This run uses the ASAP7 PDK with modified .lib files. The gates' delay, capacitance and power values were changed, so the results differ from those of the original ASAP7. The other PDK files (.lef, .gds, wire RC) are unchanged.

$ cat src/rtl/vga_driver_pkg.sv
// Shared video constants: 640x480@60 timing, palette entries used by the video path,
// and the RRRGGGBB to 24-bit colour expansion.
package vga_driver_pkg;

    localparam int H_VISIBLE = 640;
    localparam int H_FRONT   = 16;
    localparam int H_SYNC    = 96;
    localparam int H_BACK    = 48;
    localparam int V_VISIBLE = 480;
    localparam int V_FRONT   = 10;
    localparam int V_SYNC    = 2;
    localparam int V_BACK    = 33;

    localparam int H_TOTAL = H_VISIBLE + H_FRONT + H_SYNC + H_BACK;
    localparam int V_TOTAL = V_VISIBLE + V_FRONT + V_SYNC + V_BACK;

    localparam logic [7:0] TRANSPARENT_COLOR = 8'hE3;
    localparam logic [7:0] BACKGROUND_COLOR  = 8'h7B;
    localparam logic [7:0] COLOR_RED         = 8'hE0;
    localparam logic [7:0] COLOR_YELLOW      = 8'hFC;

    typedef struct packed {
        logic [7:0] r;
        logic [7:0] g;
        logic [7:0] b;
    } rgb24_t;

    // Bit replication so full-scale 3/2-bit codes map to 8'hFF and zero stays zero.
    function automatic rgb24_t expand_rgb332(input logic [7:0] c);
        rgb24_t o;
        o.r = {c[7:5], c[7:5], c[7:6]};
        o.g = {c[4:2], c[4:2], c[4:3]};
        o.b = {c[1:0], c[1:0], c[1:0], c[1:0]};
        return o;
    endfunction

endpackage

$ cat src/rtl/vga_timing_counter.sv
// Pixel tick divider (clk/2), horizontal/vertical scan counters and the
// once-per-frame pulse that paces game logic.
module vga_timing_counter #(
    parameter int H_TOTAL = vga_driver_pkg::H_TOTAL,
    parameter int V_TOTAL = vga_driver_pkg::V_TOTAL
) (
    input  logic       clk,
    input  logic       rst,
    output logic       vga_clk,
    output logic       tick,
    output logic [9:0] h,
    output logic [9:0] v,
    output logic       frame_start
);

    localparam logic [9:0] H_LAST = 10'(H_TOTAL - 1);
    localparam logic [9:0] V_LAST = 10'(V_TOTAL - 1);

    // Counters advance while vga_clk is high, i.e. on its falling edge, so the
    // DAC sees stable data on the following rising edge.
    assign tick = vga_clk;

    always_ff @(posedge clk or posedge rst) begin
        if (rst) begin
            vga_clk     <= 1'b0;
            h           <= '0;
            v           <= '0;
            frame_start <= 1'b0;
        end else begin
            vga_clk     <= ~vga_clk;
            frame_start <= 1'b0;
            if (tick) begin
                if (h == H_LAST) begin
                    h <= '0;
                    if (v == V_LAST) begin
                        v           <= '0;
                        frame_start <= 1'b1;
                    end else begin
                        v <= v + 10'd1;
                    end
                end else begin
                    h <= h + 10'd1;
                end
            end
        end
    end

endmodule

$ cat src/rtl/vga_driver.sv
// VGA timing generator and output stage: publishes scan coordinates, registers the
// returned RRRGGGBB colour and drives the DAC with RGB888, syncs, blank and pixel clock.
module vga_driver #(
    parameter int H_VISIBLE = vga_driver_pkg::H_VISIBLE,
    parameter int H_FRONT   = vga_driver_pkg::H_FRONT,
    parameter int H_SYNC    = vga_driver_pkg::H_SYNC,
    parameter int H_BACK    = vga_driver_pkg::H_BACK,
    parameter int V_VISIBLE = vga_driver_pkg::V_VISIBLE,
    parameter int V_FRONT   = vga_driver_pkg::V_FRONT,
    parameter int V_SYNC    = vga_driver_pkg::V_SYNC,
    parameter int V_BACK    = vga_driver_pkg::V_BACK
) (
    input  logic       clk,
    input  logic       rst,
    input  logic [7:0] color_in,
    output logic [9:0] current_pixel_x,
    output logic [9:0] current_pixel_y,
    output logic [7:0] vga_r,
    output logic [7:0] vga_g,
    output logic [7:0] vga_b,
    output logic       vga_hsync,
    output logic       vga_vsync,
    output logic       vga_blank_n,
    output logic       vga_sync_n,
    output logic       vga_clk,
    output logic       frame_start
);

    import vga_driver_pkg::*;

    localparam int H_TOT = H_VISIBLE + H_FRONT + H_SYNC + H_BACK;
    localparam int V_TOT = V_VISIBLE + V_FRONT + V_SYNC + V_BACK;

    localparam logic [9:0] H_VIS_END = 10'(H_VISIBLE);
    localparam logic [9:0] V_VIS_END = 10'(V_VISIBLE);
    localparam logic [9:0] HS_START  = 10'(H_VISIBLE + H_FRONT);
    localparam logic [9:0] HS_END    = 10'(H_VISIBLE + H_FRONT + H_SYNC);
    localparam logic [9:0] VS_START  = 10'(V_VISIBLE + V_FRONT);
    localparam logic [9:0] VS_END    = 10'(V_VISIBLE + V_FRONT + V_SYNC);

    logic       tick;
    logic [9:0] h;
    logic [9:0] v;

    vga_timing_counter #(
        .H_TOTAL (H_TOT),
        .V_TOTAL (V_TOT)
    ) u_timing (
        .clk         (clk),
        .rst         (rst),
        .vga_clk     (vga_clk),
        .tick        (tick),
        .h           (h),
        .v           (v),
        .frame_start (frame_start)
    );

    assign current_pixel_x = h;
    assign current_pixel_y = v;
    assign vga_sync_n      = 1'b0;

    // Stage p0: decode the current scan position and expand the upstream colour.
    logic   visible_p0;
    logic   hsync_n_p0;
    logic   vsync_n_p0;
    rgb24_t rgb_p0;

    always_comb begin
        visible_p0 = (h < H_VIS_END) && (v < V_VIS_END);
        hsync_n_p0 = !((h >= HS_START) && (h < HS_END));
        vsync_n_p0 = !((v >= VS_START) && (v < VS_END));
        rgb_p0     = '0;
        if (visible_p0) begin
            rgb_p0 = expand_rgb332(color_in);
        end
    end

    // Stage p1: single shared register so syncs, blank and RGB stay mutually aligned.
    always_ff @(posedge clk or posedge rst) begin
        if (rst) begin
            vga_hsync   <= 1'b1;
            vga_vsync   <= 1'b1;
            vga_blank_n <= 1'b0;
            vga_r       <= '0;
            vga_g       <= '0;
            vga_b       <= '0;
        end else if (tick) begin
            vga_hsync   <= hsync_n_p0;
            vga_vsync   <= vsync_n_p0;
            vga_blank_n <= visible_p0;
            vga_r       <= rgb_p0.r;
            vga_g       <= rgb_p0.g;
            vga_b       <= rgb_p0.b;
        end
    end

endmodule

$ cat config.mk
export PLATFORM = asap7
export DESIGN_NAME = vga_driver
export DESIGN_NICKNAME = d
export VERILOG_FILES = /design/src/rtl/vga_driver_pkg.sv /design/src/rtl/vga_timing_counter.sv /design/src/rtl/vga_driver.sv
export SDC_FILE = /design/constraint.sdc
export NUM_CORES = 1
export LEC_CHECK = 0
export BUFFER_PORTS_ARGS = -buffer_cell BUFx2_ASAP7_75t_R
export CAP_MARGIN = 0
export CORE_MARGIN = 1
export CORE_UTILIZATION = 40
export CORNER = WC
export CTS_CLUSTER_DIAMETER = 8
export DETAILED_ROUTE_END_ITERATION = 10
export HOLD_SLACK_MARGIN = 10.0
export PLACE_DENSITY = 0.71
export SLEW_MARGIN = 15
export SYNTH_ARGS = -nofsm -noshare
export SYNTH_HDL_FRONTEND = slang
export SYNTH_HIERARCHICAL = 1
export SYNTH_MINIMUM_KEEP_SIZE = 0
export SYNTH_SLANG_ARGS = --single-unit
export WC_NLDM_LIB_FILES = /design/modified/asap7sc7p5t_AO_RVT_SS_nldm_211120.lib /design/modified/asap7sc7p5t_INVBUF_RVT_SS_nldm_220122.lib /design/modified/asap7sc7p5t_OA_RVT_SS_nldm_211120.lib /design/modified/asap7sc7p5t_SIMPLE_RVT_SS_nldm_211120.lib /design/modified/asap7sc7p5t_SEQ_RVT_SS_nldm_220123.lib
$ cat constraint.sdc
# times in ps, capacitances in fF
create_clock -name clk -period 345 [get_ports clk]
set_input_delay 34.5 -clock clk [delete_from_list [all_inputs] [get_ports clk]]
set_output_delay 34.5 -clock clk [all_outputs]
set_load 2 [all_outputs]
$ cat asap7_excerpts/config.mk
# Excerpt of asap7/config.mk
# A value set with ?= is a default, which the design's own settings replace.
export DONT_USE_CELLS          = *x1p*_ASAP7* *xp*_ASAP7*
export DONT_USE_CELLS          += SDF* ICG*
export MIN_ROUTING_LAYER       ?= M2
export MIN_CLK_ROUTING_LAYER   ?= M4
export MAX_ROUTING_LAYER       ?= M7
$ cat asap7_excerpts/tech.lef
# Excerpt of asap7/lef/asap7_tech_1x_201209.lef
LAYER M1
  TYPE ROUTING ;
  DIRECTION VERTICAL ;
  PITCH 0.036 ;
  WIDTH 0.018 ;
END M1
LAYER M2
  TYPE ROUTING ;
  DIRECTION HORIZONTAL ;
  WIDTH 0.018 ;
  PITCH 0.045 0.036 ;
END M2
LAYER M3
  TYPE ROUTING ;
  DIRECTION VERTICAL ;
  PITCH 0.036 ;
  WIDTH 0.018 ;
END M3
LAYER M4
  TYPE ROUTING ;
  DIRECTION HORIZONTAL ;
  PITCH 0.048 ;
  WIDTH 0.024 ;
END M4
LAYER M5
  TYPE ROUTING ;
  DIRECTION VERTICAL ;
  PITCH 0.048 ;
  WIDTH 0.024 ;
END M5
LAYER M6
  TYPE ROUTING ;
  DIRECTION HORIZONTAL ;
  PITCH 0.064 ;
  WIDTH 0.032 ;
END M6
LAYER M7
  TYPE ROUTING ;
  DIRECTION VERTICAL ;
  PITCH 0.064 ;
  WIDTH 0.032 ;
  TYPE ROUTING ;
  DIRECTION VERTICAL ;
END M7
# Excerpt of asap7/lef/asap7sc7p5t_28_R_1x_220121a.lef
SITE asap7sc7p5t
  CLASS CORE ;
  SIZE 0.054 BY 0.270 ;
END asap7sc7p5t
$ cat asap7_excerpts/setRC.tcl
# Excerpt of asap7/setRC.tcl
# Resistance in kohm and capacitance in fF, per um of wire. Final timing uses extracted values instead.
set_layer_rc -layer M2 -resistance 4.62311E-02 -capacitance 1.84542E-01
set_layer_rc -layer M3 -resistance 3.63251E-02 -capacitance 1.53955E-01
set_layer_rc -layer M4 -resistance 2.03083E-02 -capacitance 1.89434E-01
set_layer_rc -layer M5 -resistance 1.93005E-02 -capacitance 1.71593E-01
set_layer_rc -layer M6 -resistance 1.18619E-02 -capacitance 1.76146E-01
set_layer_rc -layer M7 -resistance 1.25311E-02 -capacitance 1.47030E-01
set_wire_rc -signal -resistance 3.23151E-02 -capacitance 1.73323E-01
set_wire_rc -clock -resistance 5.13971E-02 -capacitance 1.44549E-01
$ cat asap7_excerpts/modified/cells.lib
/* Modified .lib (not the original ASAP7 values) */
/* An excerpt, not the whole library; the values are the modified ones that the flow read. Cells:
   for some kinds of gate, the type with the most total area after synthesis (run 1). Some cells of
   the worst setup path after synthesis (run 1) are included. Delay tables are given for some arcs
   of that path, cut to the rows and columns near its slews and loads. Of an arc's conditions, only
   those that set its delay on the path are kept. Further tables are examples, with their first few
   index points only. All files have the units and conditions of the first. Everything else is left
   out. */
/* /design/modified/asap7sc7p5t_AO_RVT_SS_nldm_211120.lib (modified) */
library (asap7sc7p5t_AO_RVT_SS_nldm_211120) {
  delay_model : table_lookup;
  capacitive_load_unit (1,ff);
  leakage_power_unit : "1pW";
  time_unit : "1ps";
  voltage_unit : "1V";
  input_threshold_pct_fall : 50;
  input_threshold_pct_rise : 50;
  nom_voltage : 0.63;
  output_threshold_pct_fall : 50;
  output_threshold_pct_rise : 50;
  slew_lower_threshold_pct_fall : 10;
  slew_lower_threshold_pct_rise : 10;
  slew_upper_threshold_pct_fall : 90;
  slew_upper_threshold_pct_rise : 90;
  lu_table_template (delay_template_7x7_x1) {
    variable_1 : input_net_transition;
    variable_2 : total_output_net_capacitance;
  }
  cell (AO32x1_ASAP7_75t_R) {
    area : 0.11664;
    leakage_power () {
      value : 2516.18;
    }
    pin (Y) {
      direction : output;
      function : "(A1 * A2 * A3) + (B1 * B2)";
      max_capacitance : 46.08;
      timing () {
        related_pin : "A1";
        timing_sense : positive_unate;
        timing_type : combinational;
        cell_rise (delay_template_7x7_x1) {
          index_1 ("5, 10, 20");
          index_2 ("0.72, 1.44");
          values ( \
            "23.6697, 27.9716", \
            "24.6655, 28.9784", \
            "26.9043, 31.2085" \
          );
        }
      }
    }
    pin (A1) {
      direction : input;
      capacitance : 0.401601;
    }
    pin (A2) {
      direction : input;
      capacitance : 0.329254;
    }
    pin (A3) {
      direction : input;
      capacitance : 0.370792;
    }
    pin (B1) {
      direction : input;
      capacitance : 0.357237;
    }
    pin (B2) {
      direction : input;
      capacitance : 0.320861;
    }
  }
}
/* /design/modified/asap7sc7p5t_INVBUF_RVT_SS_nldm_220122.lib (modified) */
library (asap7sc7p5t_INVBUF_RVT_SS_nldm_211120) {
  lu_table_template (delay_template_7x7_x1) {
    variable_1 : input_net_transition;
    variable_2 : total_output_net_capacitance;
  }
  power_lut_template (power_template_7x7_x1) {
    variable_1 : input_transition_time;
    variable_2 : total_output_net_capacitance;
  }
  cell (BUFx2_ASAP7_75t_R) {
    area : 0.0729;
    leakage_power () {
      value : 2036.77;
    }
    pin (Y) {
      direction : output;
      function : "A";
      max_capacitance : 92.16;
    }
    pin (A) {
      direction : input;
      capacitance : 0.6078;
    }
  }
  cell (BUFx6f_ASAP7_75t_R) {
    area : 0.1458;
    pin (Y) {
      direction : output;
      function : "A";
      max_capacitance : 184.32;
      timing () {
        related_pin : "A";
        timing_sense : positive_unate;
        timing_type : combinational;
        cell_fall (delay_template_7x7_x1) {
          index_1 ("10, 20");
          index_2 ("2.88, 5.76");
          values ( \
            "22.2861, 25.2059", \
            "25.3512, 28.3294" \
          );
        }
      }
    }
    pin (A) {
      direction : input;
      capacitance : 1.34309;
    }
  }
  cell (INVx1_ASAP7_75t_R) {
    area : 0.04374;
    leakage_power () {
      value : 742.516;
    }
    pin (Y) {
      direction : output;
      function : "!A";
      max_capacitance : 46.08;
      timing () {
        related_pin : "A";
        timing_sense : negative_unate;
        timing_type : combinational;
        cell_rise (delay_template_7x7_x1) {
          index_1 ("5, 10");
          index_2 ("0.72, 1.44, 2.88");
          values ( \
            "9.24051, 13.5997, 22.2072", \
            "10.8861, 15.2753, 23.8927" \
          );
        }
      }
      internal_power () {
        related_pin : "A";
        rise_power (power_template_7x7_x1) {
          index_1 ("5, 10");
          index_2 ("0.72, 1.44");
          values ( \
            "0.0872493, 0.0885962", \
            "0.0847552, 0.086675" \
          );
        }
      }
    }
    pin (A) {
      direction : input;
      capacitance : 0.520889;
    }
  }
}
/* /design/modified/asap7sc7p5t_OA_RVT_SS_nldm_211120.lib (modified) */
library (asap7sc7p5t_OA_RVT_SS_nldm_211120) {
  lu_table_template (delay_template_7x7_x1) {
    variable_1 : input_net_transition;
    variable_2 : total_output_net_capacitance;
  }
  cell (OA211x2_ASAP7_75t_R) {
    area : 0.11664;
    leakage_power () {
      value : 2424.3;
    }
    pin (Y) {
      direction : output;
      function : "(A1 * B * C) + (A2 * B * C)";
      max_capacitance : 92.16;
      timing () {
        related_pin : "A1";
        timing_sense : positive_unate;
        timing_type : combinational;
        cell_rise (delay_template_7x7_x1) {
          index_1 ("5, 10");
          index_2 ("1.44, 2.88, 5.76");
          values ( \
            "36.6989, 43.0276, 53.6215", \
            "38.0448, 44.358, 54.9647" \
          );
        }
      }
    }
    pin (A1) {
      direction : input;
      capacitance : 0.479669;
    }
    pin (A2) {
      direction : input;
      capacitance : 0.510287;
    }
    pin (B) {
      direction : input;
      capacitance : 0.386839;
    }
    pin (C) {
      direction : input;
      capacitance : 0.397665;
    }
  }
}
/* /design/modified/asap7sc7p5t_SIMPLE_RVT_SS_nldm_211120.lib (modified) */
library (asap7sc7p5t_SIMPLE_RVT_SS_nldm_211120) {
  lu_table_template (delay_template_7x7_x1) {
    variable_1 : input_net_transition;
    variable_2 : total_output_net_capacitance;
  }
  power_lut_template (power_template_7x7_x1) {
    variable_1 : input_transition_time;
    variable_2 : total_output_net_capacitance;
  }
  cell (AND3x1_ASAP7_75t_R) {
    area : 0.08748;
    leakage_power () {
      value : 2668.81;
    }
    pin (Y) {
      direction : output;
      function : "(A * B * C)";
      max_capacitance : 46.08;
      timing () {
        related_pin : "A";
        timing_sense : positive_unate;
        timing_type : combinational;
        cell_rise (delay_template_7x7_x1) {
          index_1 ("5, 10, 20");
          index_2 ("0.72, 1.44");
          values ( \
            "26.8613, 31.7477", \
            "27.8752, 32.7329", \
            "30.1994, 35.0713" \
          );
        }
      }
    }
    pin (A) {
      direction : input;
      capacitance : 0.674862;
    }
    pin (B) {
      direction : input;
      capacitance : 0.628694;
    }
    pin (C) {
      direction : input;
      capacitance : 0.627722;
    }
  }
  cell (NAND2x1_ASAP7_75t_R) {
    area : 0.08748;
    leakage_power () {
      value : 1468.66;
    }
    pin (Y) {
      direction : output;
      function : "(!A) + (!B)";
      max_capacitance : 46.08;
      timing () {
        related_pin : "A";
        timing_sense : negative_unate;
        timing_type : combinational;
        cell_rise (delay_template_7x7_x1) {
          index_1 ("5, 10");
          index_2 ("0.72, 1.44");
          values ( \
            "9.35964, 12.3275", \
            "10.3877, 13.381" \
          );
        }
      }
    }
    pin (A) {
      direction : input;
      capacitance : 1.14687;
    }
    pin (B) {
      direction : input;
      capacitance : 1.14631;
    }
  }
  cell (NOR2x1_ASAP7_75t_R) {
    area : 0.08748;
    leakage_power () {
      value : 1582.46;
    }
    pin (Y) {
      direction : output;
      function : "(!A * !B)";
      max_capacitance : 46.08;
      timing () {
        related_pin : "A";
        timing_sense : negative_unate;
        timing_type : combinational;
        cell_rise (delay_template_7x7_x1) {
          index_1 ("5, 10, 20");
          index_2 ("0.72, 1.44, 2.88");
          values ( \
            "10.4585, 13.9461, 20.8451", \
            "11.6826, 15.196, 22.1234", \
            "13.8017, 17.3413, 24.3109" \
          );
        }
      }
    }
    pin (A) {
      direction : input;
      capacitance : 0.893195;
    }
    pin (B) {
      direction : input;
      capacitance : 0.907871;
    }
  }
  cell (OR2x2_ASAP7_75t_R) {
    area : 0.08748;
    pin (Y) {
      direction : output;
      function : "(A) + (B)";
      max_capacitance : 92.16;
      timing () {
        related_pin : "B";
        timing_sense : positive_unate;
        timing_type : combinational;
        cell_fall (delay_template_7x7_x1) {
          index_1 ("20, 40, 80");
          index_2 ("1.44, 2.88, 5.76");
          values ( \
            "34.5275, 39.186, 46.8501", \
            "40.0822, 44.7039, 52.3275", \
            "48.8889, 53.7175, 61.591" \
          );
        }
      }
    }
    pin (A) {
      direction : input;
      capacitance : 0.515607;
    }
    pin (B) {
      direction : input;
      capacitance : 0.530635;
    }
  }
  cell (OR4x1_ASAP7_75t_R) {
    area : 0.10206;
    leakage_power () {
      value : 1487.45;
    }
    pin (Y) {
      direction : output;
      function : "(A) + (B) + (C) + (D)";
      max_capacitance : 46.08;
    }
    pin (A) {
      direction : input;
      capacitance : 0.603847;
    }
    pin (B) {
      direction : input;
      capacitance : 0.555769;
    }
    pin (C) {
      direction : input;
      capacitance : 0.55138;
    }
    pin (D) {
      direction : input;
      capacitance : 0.572191;
    }
  }
  cell (OR5x1_ASAP7_75t_R) {
    area : 0.11664;
    pin (Y) {
      direction : output;
      function : "(A) + (B) + (C) + (D) + (E)";
      max_capacitance : 46.08;
      timing () {
        related_pin : "A";
        timing_sense : positive_unate;
        timing_type : combinational;
        cell_fall (delay_template_7x7_x1) {
          index_1 ("40, 80");
          index_2 ("1.44, 2.88, 5.76");
          values ( \
            "64.1392, 74.1014, 90.165", \
            "72.8303, 82.7929, 98.9146" \
          );
        }
      }
      timing () {
        related_pin : "C";
        timing_sense : positive_unate;
        timing_type : combinational;
        cell_fall (delay_template_7x7_x1) {
          index_1 ("10, 20");
          index_2 ("1.44, 2.88, 5.76");
          values ( \
            "67.0693, 77.0418, 93.0993", \
            "68.7031, 78.6457, 94.7734" \
          );
        }
      }
    }
    pin (A) {
      direction : input;
      capacitance : 0.526533;
    }
    pin (B) {
      direction : input;
      capacitance : 0.473866;
    }
    pin (C) {
      direction : input;
      capacitance : 0.472181;
    }
    pin (D) {
      direction : input;
      capacitance : 0.473577;
    }
    pin (E) {
      direction : input;
      capacitance : 0.51412;
    }
  }
  cell (TIEHIx1_ASAP7_75t_R) {
    area : 0.04374;
    leakage_power () {
      value : 2.04262;
    }
    pin (H) {
      direction : output;
      function : "1";
    }
  }
  cell (XNOR2x1_ASAP7_75t_R) {
    area : 0.17496;
    pin (Y) {
      direction : output;
      function : "(A * B) + (!A * !B)";
      max_capacitance : 46.08;
      timing () {
        related_pin : "B";
        timing_sense : negative_unate;
        timing_type : combinational;
        when : "!A";
        cell_rise (delay_template_7x7_x1) {
          index_1 ("20, 40");
          index_2 ("0.72, 1.44");
          values ( \
            "10.6098, 13.3025", \
            "12.9282, 16.032" \
          );
        }
      }
    }
    pin (A) {
      direction : input;
      capacitance : 1.81103;
    }
    pin (B) {
      direction : input;
      capacitance : 1.8225;
    }
  }
  cell (XNOR2x2_ASAP7_75t_R) {
    area : 0.16038;
    leakage_power () {
      value : 7117.51;
    }
    pin (Y) {
      direction : output;
      function : "(A * B) + (!A * !B)";
      max_capacitance : 92.16;
      internal_power () {
        related_pin : "B";
        when : "!A";
        rise_power (power_template_7x7_x1) {
          index_1 ("5, 10, 20");
          index_2 ("1.44, 2.88, 5.76");
          values ( \
            "0.360565, 0.365709, 0.370689", \
            "0.357266, 0.362301, 0.3673", \
            "0.354011, 0.359076, 0.3641" \
          );
        }
      }
    }
    pin (A) {
      direction : input;
      capacitance : 1.17285;
    }
    pin (B) {
      direction : input;
      capacitance : 1.11643;
    }
  }
}
/* /design/modified/asap7sc7p5t_SEQ_RVT_SS_nldm_220123.lib (modified) */
library (asap7sc7p5t_SEQ_RVT_SS_nldm_220123) {
  lu_table_template (delay_template_7x7) {
    variable_1 : input_net_transition;
    variable_2 : total_output_net_capacitance;
  }
  power_lut_template (passive_power_template_7x1) {
    variable_1 : input_transition_time;
  }
  cell (DFFASRHQNx1_ASAP7_75t_R) {
    area : 0.37908;
    leakage_power () {
      value : 8289.09;
    }
    pin (QN) {
      direction : output;
      function : "IQN";
      max_capacitance : 46.08;
      timing () {
        related_pin : "CLK";
        timing_sense : non_unate;
        timing_type : rising_edge;
        cell_fall (delay_template_7x7) {
          index_1 ("5, 10, 20");
          index_2 ("1.44, 2.88, 5.76, 11.52");
          values ( \
            "64.5828, 74.8037, 89.5997, 113.119", \
            "65.9172, 76.14, 90.9259, 114.471", \
            "68.5654, 78.7918, 93.5842, 117.115" \
          );
        }
      }
    }
    pin (CLK) {
      direction : input;
      capacitance : 0.512099;
      internal_power () {
        when : "(!D * !RESETN * !SETN * !QN)";
        rise_power (passive_power_template_7x1) {
          index_1 ("5, 10");
          values ( \
            "0.165569, 0.164343" \
          );
        }
      }
    }
    pin (D) {
      direction : input;
      capacitance : 0.622817;
    }
    pin (RESETN) {
      direction : input;
      capacitance : 0.830749;
    }
    pin (SETN) {
      direction : input;
      capacitance : 1.21116;
    }
    ff (IQN,IQNN) {
      clear : "!SETN";
      clocked_on : "CLK";
      next_state : "!D";
      preset : "!RESETN";
    }
  }
}
The following results are with the modified .lib, not the original.
* Cells and area after synthesis (run 1), for the excerpt's cell types *
instances and area
  cell                           count  total area (µm²)
  DFFASRHQNx1                    33     12.510
  INVx1                          39     1.706
  XNOR2x2                        10     1.604
  BUFx2                          19     1.385
  AO32x1                         8      0.933
  OR4x1                          9      0.919
  NOR2x1                         9      0.787
  NAND2x1                        7      0.612
  OR5x1                          4      0.467
  AND3x1                         5      0.437
  OA211x2                        2      0.233
  OR2x2                          2      0.175
  XNOR2x1                        1      0.175
  BUFx6f                         1      0.146
  TIEHIx1                        2      0.087
  types not in the excerpt (17)  43     4.359
  total                          194    26.536

* Worst setup path after synthesis (run 1), arc by arc *
OpenSTA, ideal clock, no wires.

start of the path
  path kind = reg-to-reg
  launch clock arrival = 0.0 ps

arc by arc
  cell         timing arc  transitions   slew at the input (ps)  fanout  load capacitance (fF)  arc delay (ps)  arrival at the output (ps)
  DFFASRHQNx1  CLK to QN   rise to fall  0.0                     5       3.36                   75.9            75.9
  OR5x1        A to Y      fall to fall  46.5                    6       4.10                   82.3            158.3
  OR2x2        B to Y      fall to fall  53.9                    1       1.34                   42.8            201.1
  BUFx6f       A to Y      fall to fall  16.1                    10      5.69                   27.0            228.1
  OR5x1        C to Y      fall to fall  14.9                    1       1.82                   70.5            298.6
  XNOR2x1      B to Y      fall to rise  34.1                    1       0.62                   11.8            310.5

end of the path
  arrival time = 310.5 ps
  data required time = 319.6 ps
  setup slack = 9.2 ps

The following results are with the modified .lib, not the original.
==> results.sh, run 1 <==
export IMPL_drc_errors=0
export IMPL_cts_sinks=33
export IMPL_ys_ff_latch=33
export IMPL_diodes=0
export IMPL_cts_buffer_depth=2
export IMPL_hp_class="input pin to flop"
export IMPL_synth_simple_area_share_pct=19.73
export IMPL_postLayoutCoreUtil_pct=53.86
export IMPL_worst_ep_required_time_ps=399
export IMPL_synth_seq_area_share_pct=47.14
export IMPL_cts_resized=0
export IMPL_cts_made_buffers=5
export IMPL_setup_violations=0
export IMPL_coreArea_um2=63.42
export IMPL_ir_worst_vdd_mv=1.359
export IMPL_ys_flop_type="DFFASRHQNx1"
export IMPL_fin_crit_sh_pct=93.72
export IMPL_yosysMostFrequentCell="INVx1"
export IMPL_syn_to_final_growth_pct=28.73
export IMPL_routed_wl_um=549
export IMPL_die_h_um=10.14
export IMPL_synth_comb_area_leader="simple AND/OR/NAND/NOR gates"
export IMPL_synthAdderAreaFrac_pct=0
export IMPL_cts_tree="built"
export IMPL_vias_per_cell=5.819
export IMPL_yosys_cell_types_count=32
export IMPL_period_needed_ps=323.3
export IMPL_setup_tns_ps=0
export IMPL_cts_hold_buffers=17
export IMPL_num_io_pins=60
export IMPL_row_count=29
export IMPL_grt_first_pass_wirelength_um=864
export IMPL_overflow=0
export IMPL_timing_hold_violations_final=0
export IMPL_grt_start_max_net_pins=23
export IMPL_synthXorXnorAreaFrac_pct=7.308
export IMPL_avgSynthCellArea_um2=0.1368
export IMPL_fmax_mhz=3093
export IMPL_start_util_pct=41.84
export IMPL_synth_top_cell_area_share_pct=47.14
export IMPL_grt_total_usage_pct=6.700
export IMPL_critPathArrivalTime_ps=378
export IMPL_antenna_left=0
export IMPL_wirelength_m2_um=181
export IMPL_syn_area_um2=26.54
export IMPL_num_vias=2025
export IMPL_gp_congestion=0.5236
export IMPL_clk_pin_slew_worst_paths_ps=51
export IMPL_yosysTopAreaCell="DFFASRHQNx1"
export IMPL_netlist_top_cells_count="INVx1, DFFASRHQNx1, BUFx2, XNOR2x2"
export IMPL_wl_per_cell_um=1.578
export IMPL_dpl_hpwl_um=417.8
export IMPL_dieArea_um2=102.9
export IMPL_drive_above_1_share_pct=40.00
export IMPL_status="complete, no violations"
export IMPL_grt_pass1_vias=1918
export IMPL_dr_wl_m4_um=60
export IMPL_cp_max_fo=8
export IMPL_ys_async_sr_fraction_pct=100.0
export IMPL_synthCells=194
export IMPL_fin_skew_ps=8.980
export IMPL_yosys_warnings=33
export IMPL_leakagePower_nw=557.6
export IMPL_wl_m3_um=275
export IMPL_startpoint_type="flop"
export IMPL_powerDensity_mw_per_mm2=3282
export IMPL_finalNetCount=299
export IMPL_max_cap_violations=0
export IMPL_htreeDepth=2
export IMPL_root_buffer="BUFx2"
export IMPL_synthTopCellsByArea="DFFASRHQNx1, INVx1, XNOR2x2, BUFx2, AO32x1"
export IMPL_clk_latency_ps=73
export IMPL_firstDrtPassIters=4
export IMPL_report_final_slew_viol_count=0
export IMPL_worst_pin_slew_ps=166.4
export IMPL_path_class="flop to flop"
export IMPL_cts_setup_buffers=0
export IMPL_initialDrtViolationCount=16
export IMPL_relSlewSlack_pct=47.99
export IMPL_synth_compound_area_share_pct=10.49
export IMPL_worstSetupEndpointType="flop"
export IMPL_io_buffers=58
export IMPL_die_width_um=10.14
export IMPL_rsz0062_at_grt="false"
-- per-stage QoR --
step	cell area, µm²	hold WS (ps)	total power, W	cells	setup WS (ps)
floorplan	27.89	54.79	0.00006001	225	9.172
global placement	32.31	57.30	0.00006170	323	32.41
detailed placement	32.31	59.36	0.00006188	323	29.86
CTS	34.16	26.93	0.0001125	348	22.83
global route	34.16	25.46	0.0001157	348	9.817
finish	34.16	29.76	0.0001121	348	21.67
-- where the power goes --
part           switching, W   total, W  internal [W]
clock network     0.0000364  0.0000493     0.0000129
registers       0.000000279  0.0000466     0.0000462
logic             0.0000102  0.0000162    0.00000564
total             0.0000469   0.000112     0.0000647
-- cells in the final DEF (no fill, tap or decap) --
master and count:
OR5x1 4, OA22x2 1, AND4x1 3, OA211x2 2, OR3x1 7, AOI211x1 1
OR2x2 2, XNOR2x1 1, DFFASRHQNx1 33, AOI21x1 1, TIELOx1 1, AND5x1 2
TIEHIx1 33, BUFx2 90, NAND2x1 7, OR4x1 9, INVx1 39, AND4x2 1
XOR2x2 1, OA21x2 2, AO22x1 1, NAND3x1 1, AOI22x1 1, AND2x2 3
AO32x1 8, NOR2x2 1, NOR2x1 9, INVx3 1, INVx4 2, AND3x1 5
AO21x1 8, XNOR2x2 10
-- worst paths after layout --
path / from / end / slack [ps] / depth (start not counted)
max in group asynchronous: rst / vga_vsync / 244 / 3
min in group asynchronous: rst / vga_b[5] / 32 / 3
hold / removal: color_in[3] / vga_g[6] / 30 / 4
hold reg to reg: vga_hsync / vga_hsync / 58 / 1
setup / recovery: u_timing/h[2] / u_timing/v[1] / 22 / 5
setup reg to reg: u_timing/h[2] / u_timing/v[1] / 22 / 5
-- state kept, by name, summed over array words and instances (netlist names) --
signal                count
vga_vsync                 1
vga_blank_n               1
u_timing/frame_start      1
u_timing/h               10
u_timing/v               10
vga_g                     3
u_timing/tick             1
vga_b                     2
vga_r                     3
vga_hsync                 1
-- cell type report --
type | instances | area (µm²)
multi-input cells | 91 | 9.958
well taps | 58 | 1.691
clock buffers | 5 | 0.3645
tie cells | 34 | 1.487
clock inverters | 3 | 0.2479
flip-flops and latches | 33 | 12.51
fillers | 350 | 29.26
inverters | 39 | 1.706
repair buffers | 85 | 6.197
-- worst max-delay path, cell delays in order (launching register included) --
cell and delay (ps):
DFFASRHQNx1 77, OR5x1 81, BUFx2 40, NOR2x1 40
AND3x1 45, XNOR2x2 20
-- cell families after synthesis --
logic type | count (synthesis)
and+or+nand+nor | 54
AOI/OAI and AO/OA | 25
DFF | 33
buffers and inverters | 67
xor gates and xnor gates | 12
other | 3
-- metal layers --
layer,vias to the layer above,GRT usage (%),part of all wire [%]
M7,-,0,0
M6,0,0,0
M5,0,2.874,5.8
M4,44,2.839,11
M3,144,13.84,50
M2,1068,13.23,33
M1,769,-,-
Note: power is estimated with default switching activity, not from simulation.
==> run 2: changes to the inputs <==
- BUFFER_PORTS_ARGS: -buffer_cell BUFx2_ASAP7_75t_R -> default
- DONT_BUFFER_PORTS: default -> 1
- PLACE_DENSITY: 0.71 -> 0.63
The following results are with the modified .lib, not the original.
==> results.sh, run 2 (synthesized netlist as in run 1, its figures left out) <==
export IMPL_status="complete, no violations"
export IMPL_finalNetCount=251
export IMPL_drc_errors=0
export IMPL_setup_violations=0
export IMPL_cts_buffer_depth=2
export IMPL_rsz0062_at_grt="false"
export IMPL_die_h_um=10.14
export IMPL_worst_pin_slew_ps=150.8
export IMPL_routed_wl_um=502
export IMPL_powerDensity_mw_per_mm2=3409
export IMPL_wirelength_m2_um=195
export IMPL_crit_slowest_cell="DFFASRHQNx1"
export IMPL_period_needed_ps=331.3
export IMPL_cts_made_buffers=5
export IMPL_overflow=0
export IMPL_diodes=0
export IMPL_root_buffer="BUFx2"
export IMPL_wl_m3_um=231
export IMPL_grt_pass1_vias=1705
export IMPL_antenna_left=0
export IMPL_startpoint_type="flop"
export IMPL_gp_congestion=0.5079
export IMPL_timing_hold_violations_final=0
export IMPL_cts_setup_buffers=0
export IMPL_path_class="flop to flop"
export IMPL_initialDrtViolationCount=33
export IMPL_dpl_hpwl_um=368
export IMPL_p_int_w=0.00006170
export IMPL_worst_ep_required_time_ps=410
export IMPL_cts_sinks=33
export IMPL_worst_slack_ps=13.66
export IMPL_cp_max_fo=5
export IMPL_grt_total_usage_pct=6.339
export IMPL_grt_first_pass_wirelength_um=800
export IMPL_leakagePower_nw=475.6
export IMPL_drive_above_1_share_pct=27.69
export IMPL_fillers=359
export IMPL_swShare_pct=40.41
export IMPL_clk_pin_slew_worst_paths_ps=47
export IMPL_firstDrtPassIters=2
export IMPL_die_width_um=10.14
export IMPL_dp_cells=264
export IMPL_num_vias=1827
export IMPL_relSlewSlack_pct=52.87
export IMPL_fin_skew_ps=7.682
export IMPL_num_io_pins=60
export IMPL_cts_tree="built"
export IMPL_coreArea_um2=63.42
export IMPL_start_util_pct=41.84
export IMPL_finalPower_w=0.0001043
export IMPL_setup_tns_ps=0
export IMPL_vias_per_cell=6.090
export IMPL_fmax_mhz=3018
export IMPL_post_place_ws_ps=25.94
export IMPL_ir_worst_vdd_mv=1.098
export IMPL_fin_crit_sh_pct=96.04
export IMPL_dieArea_um2=102.9
export IMPL_clk_latency_ps=70
export IMPL_final_cell_mix="BUFx2, INVx1, DFFASRHQNx1, TIEHIx1, XNOR2x2"
export IMPL_seq_power_share_pct=44.7
export IMPL_hp_class="input pin to asynchronous set/reset pin"
export IMPL_power_frac_clock_pct=42.9
export IMPL_crit_family="simple AND/OR/NAND/NOR gates"
export IMPL_max_cap_violations=0
export IMPL_p_switching_w=0.00004217
export IMPL_critPathMaxStageDelay_ps=79
export IMPL_report_final_slew_viol_count=0
export IMPL_wl_per_cell_um=1.673
export IMPL_top_regs="u_timing/h: 10 flops, u_timing/v: 10 flops"
export IMPL_grt_start_max_net_pins=23
export IMPL_dr_wl_m4_um=52
export IMPL_worstSetupEndpointType="flop"
export IMPL_crit_buf_inv=1
export IMPL_htreeDepth=2
export IMPL_cp_cell_sequence="OR5x1 > BUFx2 > OR4x1 > OA211x2 > AO21x1"
export IMPL_layout_commonest_cell="BUFx2"
export IMPL_instances_no_fill=300
export IMPL_io_buffers=0
export IMPL_cts_resized=0
export IMPL_syn_to_final_growth_pct=15.33
export IMPL_p_comb_share_pct=12.4
export IMPL_row_count=29
export IMPL_critPathArrivalTime_ps=396
export IMPL_postLayoutCoreUtil_pct=48.25
[run 2: cell count changes in the layout (fill, tap and decap cells not counted), sizes merged]
cell  change
BUF      -48
[run 2: power groups by stage]
stage	combinational (W)	sequential (W)	clock, W
floorplan	0.0000119	0.0000481	0
global placement	0.00000908	0.0000481	0
detailed placement	0.00000912	0.0000481	0
CTS	0.0000128	0.0000466	0.0000468
global route	0.0000139	0.0000466	0.0000487
finish	0.0000129	0.0000466	0.0000448
[run 2: per-layer routing]
metal / part of all wire [%] / global-route usage [%]
M2: 39 / 14.42
M3: 46 / 11.98
M4: 10 / 2.839
M5: 4.6 / 1.944
M6: 0 / 0
M7: 0 / 0
[run 2: worst paths after layout]
path	start	slack, ps	cells after the start	end
max reg2reg	u_timing/h[2]	14	5	u_timing/h[9]
max in group asynchronous	rst	241	5	vga_r[5]
min reg2reg	vga_hsync	57	1	vga_hsync
min	rst	23	4	vga_vsync
min in group clk	color_in[3]	32	4	vga_g[6]
max	u_timing/h[2]	14	5	u_timing/h[9]
[run 2: timing repair]
item,CTS,global route
hold buffers,28,0
setup endpoints to repair,0,0
endpoints found under the hold margin,41,0
[run 2: worst reg2reg max path, stage delays in order, from the launching register on]
cell	delay, ps
DFFASRHQNx1	79
OR5x1	72
BUFx2	38
OR4x1	58
OA211x2	54
AO21x1	25
[run 2: per-stage QoR]
step | instance area [µm²] | hold WS [ps]
after floorplan | 27.89 | 54.79
after global placement | 28.01 | 44.85
after detailed placement | 28.01 | 45.12
after CTS | 30.60 | 20.82
after global routing | 30.60 | 19.98
final | 30.60 | 23.12
[run 2: layout make-up]
class                   instances  area [µm²]  area share (%)
clock inverters                 3      0.1895          0.6193
repair buffers                 37       2.697           8.814
flip-flops and latches         33       12.51           40.88
inverters                      39       1.706           5.574
tie cells                      34       1.487           4.859
clock buffers                   5      0.3645           1.191
well taps                      58       1.691           5.526
multi-input cells              91       9.958           32.54
==> run 3: changes to the inputs <==
- REMOVE_ABC_BUFFERS: default -> 1
The following results are with the modified .lib, not the original.
==> results.sh, run 3 (synthesized netlist as in run 1, its figures left out) <==
export IMPL_cp_max_fo=10
export IMPL_leakagePower_nw=468.4
export IMPL_wl_per_cell_um=1.671
export IMPL_grt_start_max_net_pins=23
export IMPL_io_buffers=0
export IMPL_grt_pass1_vias=1666
export IMPL_clk_latency_ps=69
export IMPL_dieArea_um2=102.9
export IMPL_worst_pin_slew_ps=152.7
export IMPL_fin_skew_ps=7.191
export IMPL_final_cell_mix="INVx1, BUFx2, DFFASRHQNx1, TIEHIx1, XNOR2x2"
export IMPL_gp_congestion=0.5155
export IMPL_vias_per_cell=6.031
export IMPL_fin_crit_sh_pct=97.06
export IMPL_cts_tree="built"
export IMPL_root_buffer="BUFx2"
export IMPL_drive_above_1_share_pct=25.32
export IMPL_fmax_mhz=2986
export IMPL_coreArea_um2=63.42
export IMPL_overflow=0
export IMPL_cts_setup_buffers=0
export IMPL_grt_first_pass_wirelength_um=784
export IMPL_powerDensity_mw_per_mm2=3354
export IMPL_max_cap_violations=0
export IMPL_ir_worst_vdd_mv=0.9145
export IMPL_cts_resized=0
export IMPL_timing_hold_violations_final=0
export IMPL_layout_commonest_cell="INVx1"
export IMPL_setup_tns_ps=0
export IMPL_status="complete, no violations"
export IMPL_cts_made_buffers=5
export IMPL_critPathArrivalTime_ps=383
export IMPL_top_regs="u_timing/h: 10 flops, u_timing/v: 10 flops"
export IMPL_multiInputGateArea_um2=9.958
export IMPL_firstDrtPassIters=3
export IMPL_grt_total_usage_pct=6.162
export IMPL_report_final_slew_viol_count=0
export IMPL_instances_no_fill=295
export IMPL_finalNetCount=246
export IMPL_row_count=29
export IMPL_syn_to_final_growth_pct=13.73
export IMPL_relSlewSlack_pct=52.29
export IMPL_worst_ep_required_time_ps=393
export IMPL_setup_violations=0
export IMPL_dpl_hpwl_um=367.5
export IMPL_worstSetupEndpointType="flop"
export IMPL_antenna_left=0
export IMPL_hp_class="input pin to flop"
export IMPL_drc_errors=0
export IMPL_initialDrtViolationCount=33
export IMPL_fillers=349
export IMPL_htreeDepth=2
export IMPL_num_io_pins=60
export IMPL_die_h_um=10.14
export IMPL_regArea_um2=12.51
export IMPL_start_util_pct=41.84
export IMPL_startpoint_type="flop"
export IMPL_cts_buffer_depth=2
export IMPL_clk_pin_slew_worst_paths_ps=44
export IMPL_diodes=0
export IMPL_period_needed_ps=334.9
export IMPL_dp_cells=263
export IMPL_rsz0062_at_grt="false"
export IMPL_cts_sinks=33
export IMPL_num_vias=1779
export IMPL_die_width_um=10.14
export IMPL_path_class="flop to flop"
export IMPL_routed_wl_um=493
run 3: layout make-up:
type / instances / area share, %
Inverter: 39 / 5.652
Multi-Input combinational cell: 91 / 33.00
Timing Repair Buffer: 32 / 7.729
Tie cell: 34 / 4.928
Clock inverter: 3 / 0.4348
Clock buffer: 5 / 1.208
Tap cell: 58 / 5.604
Sequential cell: 33 / 41.45
run 3: stage by stage:
stage	hold WS (ps)	setup slack [ps]	instance area, µm²	power, W	utilization (%)
finish	12.83	10.13	30.18	0.0001012	47.59
global route	10.67	1.761	30.18	0.0001054	47.59
CTS	10.14	6.340	29.82	0.0001010	47.01
detailed placement	45.14	11.24	27.94	0.00005720	44.05
global placement	44.96	16.36	27.94	0.00005717	44.05
floorplan	44.74	20.64	25.66	0.00005639	-
run 3: report_power, final:
part,internal (W),total [W],switching [W]
logic,0.00000321,0.0000124,0.00000890
registers,0.0000462,0.0000466,0.000000268
clock network,0.0000109,0.0000422,0.0000312
total,0.0000604,0.000101,0.0000404
run 3: timing repair:
action | 4_1_cts | 5_1_grt
endpoints found under the hold margin | 41 | 5
hold buffers | 19 | 5
endpoints found under the setup margin | 0 | 1
run 3: per-layer routing:
layer / up-vias / GRT usage (%) / part of all wire [%] / wire (µm)
M5: 0 / 1.775 / 4.7 / 23
M3: 104 / 11.83 / 48 / 237
M2: 964 / 13.80 / 36 / 179
M6: 0 / 0 / 0 / 0
M1: 663 / - / - / -
M4: 48 / 2.879 / 11 / 53
M7: - / 0 / 0 / 0
run 3: final timing paths:
| kind | start | to | slack (ps) | cells past startpoint |
|---|---|---|---|---|
| setup / recovery | u_timing/h[1] | u_timing/v[7] | 10 | 4 |
| hold / removal | color_in[4] | vga_g[4] | 13 | 3 |
| setup reg to reg | u_timing/h[1] | u_timing/v[7] | 10 | 4 |
| hold reg to reg | vga_hsync | vga_hsync | 57 | 1 |
| max in group asynchronous | rst | vga_blank_n | 238 | 4 |
| min in group asynchronous | rst | vga_r[4] | 19 | 3 |
run 3: worst max-delay path, stage by stage, from the launching register on:
cell         delay [ps]
DFFASRHQNx1          76
OR5x1                90
OR2x2                60
OR5x1                75
XNOR2x1              12
